File: src/rtl/counter_mod_n_pkg.sv
// Shared constants and helpers for the modulo-N counter family.
// Imported by counter_mod_n and counter_prescaler.
package counter_mod_n_pkg;

  localparam int unsigned DEFAULT_MOD_N = 100;

  localparam logic COUNT_UP = 1'b1;
  localparam logic COUNT_DN = 1'b0;

  // Ceiling log2 with a floor of 1 bit, so degenerate sizes still give a usable vector.
  function automatic int unsigned clog2(input int unsigned n);
    int unsigned w;
    int unsigned v;
    w = 0;
    v = (n > 0) ? n - 1 : 0;
    while (v != 0) begin
      w++;
      v = v >> 1;
    end
    return (w == 0) ? 1 : w;
  endfunction

endpackage

File: src/rtl/counter_prescaler.sv
// Step-enable generator: o_step is high one clock in every PRESCALE clocks.
// Only compiled when COUNTER_MOD_N_PRESCALE_EN is defined.
`ifdef COUNTER_MOD_N_PRESCALE_EN
module counter_prescaler
  import counter_mod_n_pkg::*;
#(
  parameter int unsigned PRESCALE = 10
) (
  input  logic clk,
  input  logic reset_n,
  output logic o_step
);

  localparam int unsigned PhW = clog2(PRESCALE);
  localparam logic [PhW-1:0] PhLast = PhW'(PRESCALE - 1);
  localparam logic [PhW-1:0] PhOne = PhW'(1);

  logic [PhW-1:0] phase_q;
  logic [PhW-1:0] phase_d;

  always_comb begin
    o_step  = (phase_q == PhLast);
    phase_d = o_step ? '0 : phase_q + PhOne;
  end

  // Phase free-runs; only reset_n can realign it.
  always_ff @(posedge clk or negedge reset_n) begin
    if (!reset_n) begin
      phase_q <= '0;
    end else begin
      phase_q <= phase_d;
    end
  end

endmodule
`endif

File: src/rtl/counter_mod_n.sv
// Modulo-N up/down counter with clear, load, terminal-count pulse and a free-running twin.
// Define COUNTER_MOD_N_PRESCALE_EN to advance both counts once every PRESCALE clocks.
module counter_mod_n
  import counter_mod_n_pkg::*;
#(
  parameter int unsigned MOD_N    = DEFAULT_MOD_N,
  parameter int unsigned CNT_W    = clog2(MOD_N),
  parameter int unsigned PRESCALE = 10
) (
  input  logic             clk,
  input  logic             reset_n,
  input  logic             i_en,
  input  logic             i_up,
  input  logic             i_clr,
  input  logic             i_load,
  input  logic [CNT_W-1:0] i_load_val,
  output logic [CNT_W-1:0] o_cnt,
  output logic [CNT_W-1:0] o_cnt_always,
  output logic             o_tc
);

  if (MOD_N < 2) begin : g_bad_mod_n
    $error("counter_mod_n: MOD_N must be at least 2");
  end
  if (PRESCALE < 1) begin : g_bad_prescale
    $error("counter_mod_n: PRESCALE must be at least 1");
  end
  if (CNT_W < clog2(MOD_N)) begin : g_bad_cnt_w
    $error("counter_mod_n: CNT_W too narrow for MOD_N");
  end

  // One spare bit keeps +1/-1 and the load compare free of wrap-around aliasing.
  localparam logic [CNT_W:0] MaxVal = (CNT_W + 1)'(MOD_N - 1);
  localparam logic [CNT_W:0] One    = (CNT_W + 1)'(1);

  logic step;

`ifdef COUNTER_MOD_N_PRESCALE_EN
  counter_prescaler #(
    .PRESCALE(PRESCALE)
  ) u_prescaler (
    .clk    (clk),
    .reset_n(reset_n),
    .o_step (step)
  );
`else
  assign step = 1'b1;
`endif

  logic [CNT_W-1:0] cnt_q;
  logic [CNT_W-1:0] cnt_d;
  logic [CNT_W-1:0] cnt_always_q;
  logic [CNT_W-1:0] cnt_always_d;
  logic             tc_q;
  logic             tc_d;

  logic [CNT_W:0] cnt_ext;
  logic [CNT_W:0] cnt_inc;
  logic [CNT_W:0] cnt_dec;
  logic [CNT_W:0] load_ext;
  logic [CNT_W:0] load_sat;
  logic [CNT_W:0] always_ext;
  logic [CNT_W:0] always_inc;
  logic           at_max;
  logic           at_zero;

  always_comb begin
    cnt_ext    = {1'b0, cnt_q};
    at_max     = (cnt_ext == MaxVal);
    at_zero    = (cnt_ext == '0);
    cnt_inc    = at_max ? '0 : cnt_ext + One;
    cnt_dec    = at_zero ? MaxVal : cnt_ext - One;
    load_ext   = {1'b0, i_load_val};
    load_sat   = (load_ext > MaxVal) ? MaxVal : load_ext;
    always_ext = {1'b0, cnt_always_q};
    always_inc = (always_ext == MaxVal) ? '0 : always_ext + One;
  end

  // Gated count and its terminal-count pulse: clear > load > step > hold.
  always_comb begin
    cnt_d = cnt_q;
    tc_d  = 1'b0;
    if (i_clr) begin
      cnt_d = '0;
    end else if (i_load) begin
      cnt_d = CNT_W'(load_sat);
    end else if (i_en && step) begin
      case (i_up)
        COUNT_UP: begin
          cnt_d = CNT_W'(cnt_inc);
          tc_d  = at_max;
        end
        COUNT_DN: begin
          cnt_d = CNT_W'(cnt_dec);
          tc_d  = at_zero;
        end
      endcase
    end
  end

  always_comb begin
    cnt_always_d = step ? CNT_W'(always_inc) : cnt_always_q;
  end

  always_ff @(posedge clk or negedge reset_n) begin
    if (!reset_n) begin
      cnt_q <= '0;
    end else begin
      cnt_q <= cnt_d;
    end
  end

  always_ff @(posedge clk or negedge reset_n) begin
    if (!reset_n) begin
      cnt_always_q <= '0;
    end else begin
      cnt_always_q <= cnt_always_d;
    end
  end

  always_ff @(posedge clk or negedge reset_n) begin
    if (!reset_n) begin
      tc_q <= 1'b0;
    end else begin
      tc_q <= tc_d;
    end
  end

  assign o_cnt        = cnt_q;
  assign o_cnt_always = cnt_always_q;
  assign o_tc         = tc_q;

  // Wrap-by-compare must keep both counts inside 0..MOD_N-1.
  cnt_range_a : assert property (@(posedge clk) disable iff (!reset_n)
      (32'(cnt_q) < MOD_N));
  cnt_always_range_a : assert property (@(posedge clk) disable iff (!reset_n)
      (32'(cnt_always_q) < MOD_N));

endmodule
File: config.mk
export PLATFORM = ihp-sg13g2
export DESIGN_NAME = counter_mod_n
export DESIGN_NICKNAME = d
export VERILOG_FILES = /design/src/rtl/counter_mod_n_pkg.sv /design/src/rtl/counter_prescaler.sv /design/src/rtl/counter_mod_n.sv
export SDC_FILE = /design/constraint.sdc
export NUM_CORES = 1
export LEC_CHECK = 0
export BUFFER_PORTS_ARGS = -buffer_cell sg13g2_buf_1
export CAP_MARGIN = 20
export CORE_UTILIZATION = 40
export CTS_BUF_LIST = sg13g2_buf_8
export DETAILED_ROUTE_END_ITERATION = 10
export SYNTH_ARGS = -nofsm -noshare
export SYNTH_HDL_FRONTEND = slang
export SYNTH_HIERARCHICAL = 1
export SYNTH_SLANG_ARGS = --single-unit
export TNS_END_PERCENT = 100
File: constraint.sdc
create_clock -name clk -period 2 [get_ports clk]
set_clock_uncertainty 0.15 [all_clocks]
set_input_delay 0.5 -clock clk [delete_from_list [all_inputs] [get_ports clk]]
set_output_delay 0.5 -clock clk [all_outputs]
set_load 0.02 [all_outputs]
# Word level (Yosys, flattened, before mapping)
# Cells that the tools add are included.
totals:
  elab_cells: 24
  register_bits: 15
  output_inout_bits: 15
  input_bits: 13
op_classes:
  add_sub_neg: 3
  reduce_logical: 2
  n_eq_ne: 2
  bitwise: 1
  magnitude_cmp: 1
  mux: 12
ops:
  columns: ["cell", "n"]
  rows:
  - ["$mux 7", 7]
  - ["$add 7x1->7 const B", 2]
  - ["$eq 7x7->1 const B", 2]
  - ["$pmux 7 s2", 1]
  - ["$gt 7x7->1 const B", 1]
  - ["$logic_not 7->1", 1]
  - ["$sub 7x1->7 const B", 1]
  - ["$mux 1", 3]
  - ["$reduce_bool 3->1", 1]
  - ["$pmux 1 s2", 1]
  - ["$not 1->1", 1]

# Longest topological paths before layout
# Gate-level depths: netlist of run 1.
depth:
  word_depth: 6
  mapped_depth: 6
  ltp_nobuf: 5

# Worst setup path after synthesis of run 1
# Ideal clock, no wire load.
synth_path:
  path_kind: "input to register"
  startpoint: "input port i_en"
  endpoint: "register cnt_q[3], in the netlist o_cnt[3]"
  setup_slack_ps: 702
  path_buffers: 1
  t_required_ps: 1720
  stages: 6
  arrival_ps: 1018
  setup_ps: 130
  path_cell_list: "buf_4 nand2b_1 or4_1 a21oi_2 a221oi_1 o21ai_1"
synth_between:
  elab_chain_cells: 1
synth_lines:
  columns: ["item", "line", "rtl"]
  rows:
  - ["from (decl)", "counter_mod_n.sv:12", "input logic i_en,"]
  - ["$reduce_bool 3->1 (no line)", null, null]
  - ["to (signal assigned)", "counter_mod_n.sv:109", "cnt_q <= cnt_d;"]
  - ["to (decl)", "counter_mod_n.sv:50", "logic [CNT_W-1:0] cnt_q;"]
# Every way passes these cells.
# A chain may end at the register's enable or synchronous reset.

# Final worst setup path of run 1
layout_path:
  startpoint: "input port i_up"
  endpoint: "register cnt_q[4], in the netlist o_cnt[4]"
layout_between:
  elab_chain_cells: 5
layout_lines:
  columns: ["item", "line", "rtl"]
  rows:
  - ["from (decl)", "counter_mod_n.sv:13", "input logic i_up,"]
  - ["$not 1->1", "counter_mod_n.sv:88", "case (i_up)"]
  - ["$pmux 7 s2 *", "counter_mod_n.sv:88", null]
  - ["$mux 7 *", "counter_mod_n.sv:87", "end else if (i_en && step) begin"]
  - ["$mux 7 *", "counter_mod_n.sv:85", "end else if (i_load) begin"]
  - ["$mux 7 *", "counter_mod_n.sv:83", "if (i_clr) begin"]
# Mark *: on every way between the ends. The rest lies on a longest branch, timed or not. The select of a mux whose other input is x is not followed.

==> results of run 1 <==
## cells in the mapped netlist
library cell and n:
nand4_1 1, a21oi_1 10, nor3_2 2, and3_1 1, nand2b_1 5, mux2_1 2, nor2b_1 5, nand3_1 8
and2_1 5, buf_16 2, a21o_1 3, nor2_1 10, and4_2 1, buf_4 2, nor3_1 9, a21oi_2 1
o21ai_1 10, buf_2 1, or2_1 3, nand2_1 14, nor4_1 1, a221oi_1 3, dfrbpq_1 15, xnor2_1 4
mux4_1 1, or4_1 1, inv_1 6, nand3b_1 1, xor2_1 3, a22oi_1 2, buf_8 2
## report_power, final
part,total (mW),switching (mW),internal (mW)
logic,0.108,0.0646,0.0434
clock network,0.266,0.0812,0.185
registers,0.421,0.00844,0.413
## cell usage in the layout, fill, tap and decap left out
master	instances
a221oi_1	3
nand3b_1	1
and3_1	1
and4_2	1
nor4_1	1
buf_8	5
and2_1	5
nor3_2	2
nor3_1	9
mux4_1	1
or2_1	3
nor2b_1	5
a21oi_2	1
o21ai_1	10
nand3_1	8
xor2_1	3
xnor2_1	4
nand2_1	14
nor2_1	10
mux2_1	2
a22oi_1	2
dfrbpq_1	15
or4_1	1
a21o_1	3
buf_1	37
nand4_1	1
a21oi_1	10
inv_1	7
nand2b_1	5
## worst max-delay path, cell delays in order
cell and delay, ps:
buf_1 90, buf_1 160, nor3_2 160, a22oi_1 100, nor3_1 100, nor3_1 60
a21o_1 100
## final cells by class
class / instances / area (sq um)
Clock buffer: 5 / 117.9
Clock inverter: 1 / 5.443
Fill cell: 303 / 2564
Inverter: 6 / 32.66
Multi-Input combinational cell: 106 / 1078
Sequential cell: 15 / 734.8
Timing Repair Buffer: 37 / 268.5
## routing by layer
metal   global-route usage (%)  share of wire (%)
Metal2                   14.38                 56
Metal4                       0                3.8
Metal3                   6.693                 40
Metal5                       0                  0
## flip-flops by register name (all words and copies together) (netlist names)
register,count
o_cnt,7
o_cnt_always,7
o_tc,1
## stage by stage
step | setup slack [ps] | cell area [sq um] | power [mW] | util (%)
floorplan | 702.4 | 2021 | 0.5172 | -
global placement | 489.7 | 2114 | 0.5296 | 44.03
detailed placement | 479.1 | 2114 | 0.5312 | 44.03
CTS | 616.8 | 2237 | 0.7993 | 46.60
global route | 532.6 | 2237 | 0.8268 | 46.60
finish | 591.5 | 2237 | 0.7952 | 46.60
## kinds of logic after synthesis
family | after synthesis | share of synthesized area [%]
buf+inv | 13 | 10.32
simple gates | 67 | 29.80
flops | 15 | 36.36
xor+xnor | 7 | 5.027
mux | 3 | 3.681
compound gates | 29 | 14.81
## path summary, 6_finish.rpt
path                                  from              end  depth (start not counted)
setup / recovery                      i_up         o_cnt[4]                          7
hold / removal             o_cnt_always[0]  o_cnt_always[0]                          1
setup reg to reg                  o_cnt[0]         o_cnt[6]                          5
hold reg to reg            o_cnt_always[0]  o_cnt_always[0]                          1
max in group asynchronous          reset_n             o_tc                          2
min in group asynchronous          reset_n  o_cnt_always[2]                          1
==> results.yml, run 1 <==
outcome:
  status: "completed"
job:
  maxCapViolations: 0
detailed_routing:
  wl_metal2_mm: 2.162
  drt-initial-drc-count: 78
  detail-route-antenna-nets: 0
  drcViolationCount: 0
  vias: 1051
  dr.pass1.iters: 4
  metal4_length_microns: 149
  drt-total-wl_mm: 3.872
  via_per_inst: 6.182
  wl_metal3_mm: 1.559
  wl_per_cell_microns: 22.78
worst_setup_path:
  criticalPathCategory: "in2reg"
  regToRegSetupSlack_ps: 630
  end_kind: "flop"
  arrival_ps: 1280
  cp.required_ps: 1870
  crit_fanout: 8
  start_kind: "primary input"
global_routing:
  overflow: 0
  grt_pass1_wl_mm: 6.184
  first_global_vias: 969
  antenna_found_initial: 0
  grt_max_degree: 9
  track_usage_pct: 5.020
clock_tree:
  cts-resized-gates: 0
  ctsRootBufferMaster: "buf_8"
  htreeDepth: 2
  cts_sinks: 15
  cts_buffer_depth: 2
  cts_setup_buffers: 0
  cts_tree: "built"
  cts.clk_slew.worst_paths_ps: 20
  cts_hold_buf: 0
  clock_latency_ps: 130
  cts_buffers: 5
timing:
  worst_pin_slew_ps: 230.6
  holdWs_ps: 127.1
  slew_headroom_pct: 90.80
  period_minus_slack_ps: 1409
  fin_setup_tns_ps: 0
  finalCritPeriodShare_pct: 70.43
  grt_setup_unrepaired: "false"
  drv_fanout: 0
  hold_violations: 0
  drv_slew: 0
  clock.fmax_ghz: 0.7100
  setup_violations: 0
floorplan:
  core-area_sq_um: 4801
  rows: 18
  tapCellCount: 0
  io_pins: 28
  die_w_microns: 106.1
  die_area_sq_um: 11250
  initial_core_util_pct: 42.10
  die_h_microns: 106.1
synth:
  synth_area_leaders: "dfrbpq_1 36%, nand2_1 5.0%, a21oi_1 4.5%, buf_16 4.5%, o21ai_1 4.5%"
  syn_inst: 134
  yosysTopAreaCell: "dfrbpq_1"
  ys_types: 31
  synth_area_per_cell_sq_um: 15.08
  ys_ff_latch: 15
  synth.cell_area_sq_um: 2021
  synth_top_cell_area_share_pct: 36.36
  syn-num-nets: 147
  synth_warnings: 3
  synth_seq_area_share_pct: 36.36
place:
  place_inst: 164
  io_buffers: 27
  hpwlAfterDp_mm: 3.100
  gp_congestion: 0.5019
final_layout:
  drive_gt1_share_pct: 5.294
  layout.nets: 184
  num_antenna_cells: 0
  syn2layout_area_growth_pct: 10.68
  layoutNonFillerInstCount: 170
hold_path:
  hold_path_class: "reg2reg"
pwr:
  p_per_area_nw_per_um2: 355.4
  vdd_ir_drop_max_mv: 4.782
  total_leakage_power_nw: 167.9
Power figures use the tool's default switching activity.
==> run 2: changes to the inputs <==
clock period = 1.29 ns   (was 2 ns; I/O delays follow)
==> results.yml, run 2 (same netlist as run 1, synthesis figures left out) <==
outcome:
  status: "completed"
final_layout:
  syn2layout_area_growth_pct: 13.46
  drive_gt1_share_pct: 6.780
  fill_cells: 309
  num_antenna_cells: 0
  layout_common_cells: "41 x buf_1, 15 x dfrbpq_1, 14 x nand2_1"
  layoutNonFillerInstCount: 177
  layout.nets: 191
  layout_commonest_cell: "buf_1"
worst_setup_path:
  path_buf_inv: 1
  start_kind: "flop"
  cp.depth: 6
  slowest_delay_ps: 240
  crit_top_cell: "nor3_1"
  crit_chain: "and4_2, buf_1, a22oi_1, nor3_1, nor3_1, a21o_1"
  arrival_ps: 1060
  cp.required_ps: 1160
  r2r_cells: 6
  cp_top_family: "simple AND/OR/NAND/NOR gates"
  crit_slowest_cell: "dfrbpq_1"
  crit_fanout: 6
  criticalPathCategory: "reg2reg"
  end_kind: "flop"
global_routing:
  grt_pass1_wl_mm: 6.501
  antenna_found_initial: 0
  grt_max_degree: 9
  overflow: 0
  first_global_vias: 1082
  track_usage_pct: 5.380
floorplan:
  tapCellCount: 0
  io_pins: 28
  die_w_microns: 106.1
  initial_core_util_pct: 42.10
  die_h_microns: 106.1
  die_area_sq_um: 11250
  rows: 18
  core-area_sq_um: 4801
pwr:
  p_switching_mw: 0.2498
  power_frac_clock_pct: 33.9
  sw_frac_of_total_pct: 20.00
  comb_power_share_pct: 13.6
  p_seq_share_pct: 52.5
  total_leakage_power_nw: 163.4
  power_mw: 1.249
  vdd_ir_drop_max_mv: 2.698
  internal_power_mw: 0.9988
  p_per_area_nw_per_um2: 544.5
detailed_routing:
  via_per_inst: 5.972
  drt-total-wl_mm: 3.971
  detail-route-antenna-nets: 0
  drt-initial-drc-count: 88
  drcViolationCount: 0
  dr.pass1.iters: 4
  vias: 1057
  wl_per_cell_microns: 22.44
clock_tree:
  cts.clk_slew.worst_paths_ps: 20
  ctsRootBufferMaster: "buf_8"
  cts_buffer_depth: 2
  cts_tree: "built"
  htreeDepth: 2
  clock_latency_ps: 140
  cts_buffers: 5
  cts_setup_buffers: 0
  cts_sinks: 15
place:
  gp_congestion: 0.4993
  place_inst: 171
  io_buffers: 27
  hpwlAfterDp_mm: 3.280
timing:
  finalCritPeriodShare_pct: 91.91
  period_minus_slack_ps: 1186
  grt_setup_unrepaired: "false"
  hold_violations: 0
  setup_violations: 0
  drv_slew: 0
  drv_fanout: 0
  clock.fmax_ghz: 0.8434
  worst_pin_slew_ps: 173.8
  fin_setup_tns_ps: 0
  slew_headroom_pct: 93.07
hold_path:
  hold_path_class: "reg2reg"
  holdPathStages: 1
job:
  maxCapViolations: 0
## run 2: cell count changes in the layout (fill, tap and decap cells not counted), sizes merged
cell,delta
buf,+7
## run 2: cell type report
cell class                      instances  area (sq um)  share of cell area [%]
Clock buffer                            5         117.9                   5.142
Clock inverter                          1         5.443                  0.2373
Inverter                                6         32.66                   1.424
Multi-Input combinational cell        106          1078                   46.99
Sequential cell                        15         734.8                   32.04
Timing Repair Buffer                   44         324.8                   14.16
## run 2: power by group through the flow
stage | clock network [mW] | registers (mW) | logic (mW)
global placement | 0 | 0.660 | 0.167
global route | 0.452 | 0.657 | 0.189
floorplan | 0 | 0.669 | 0.132
finish | 0.423 | 0.656 | 0.170
CTS | 0.431 | 0.656 | 0.169
detailed placement | 0 | 0.660 | 0.169
## run 2: repair_timing
item,CTS,global route
endpoints found under the setup margin,0,1
resized for setup,0,1
hold buffers,0,0
hold endpoints to repair,0,0
## run 2: final timing paths
| check | end | slack (ps) | from |
|---|---|---|---|
| max in group asynchronous | o_cnt[5] | 510 | reset_n |
| hold reg to reg | o_cnt_always[0] | 130 | o_cnt_always[0] |
| setup / recovery | o_cnt[4] | 100 | o_cnt[1] |
| min in group asynchronous | o_cnt[0] | 260 | reset_n |
| setup reg to reg | o_cnt[4] | 100 | o_cnt[1] |
| hold / removal | o_cnt_always[0] | 130 | o_cnt_always[0] |
## run 2: stage by stage
step,setup slack (ps),hold WS [ps],util (%),area (sq um)
after floorplan,73.84,167.5,-,2021
after global placement,59.86,115.8,45.16,2168
after detailed placement,46.14,129.2,45.16,2168
after CTS,99.48,138.4,47.73,2292
after global routing,2.372,158.3,47.77,2293
final,104.3,130.3,47.77,2293
## run 2: layer usage
layer   wire [microns]  global-route usage (%)  vias up
Metal1               -                       -      568
Metal3            1706                   8.144        3
Metal5               0                       0        -
Metal4               4                       0        0
Metal2            2261                   14.12      486
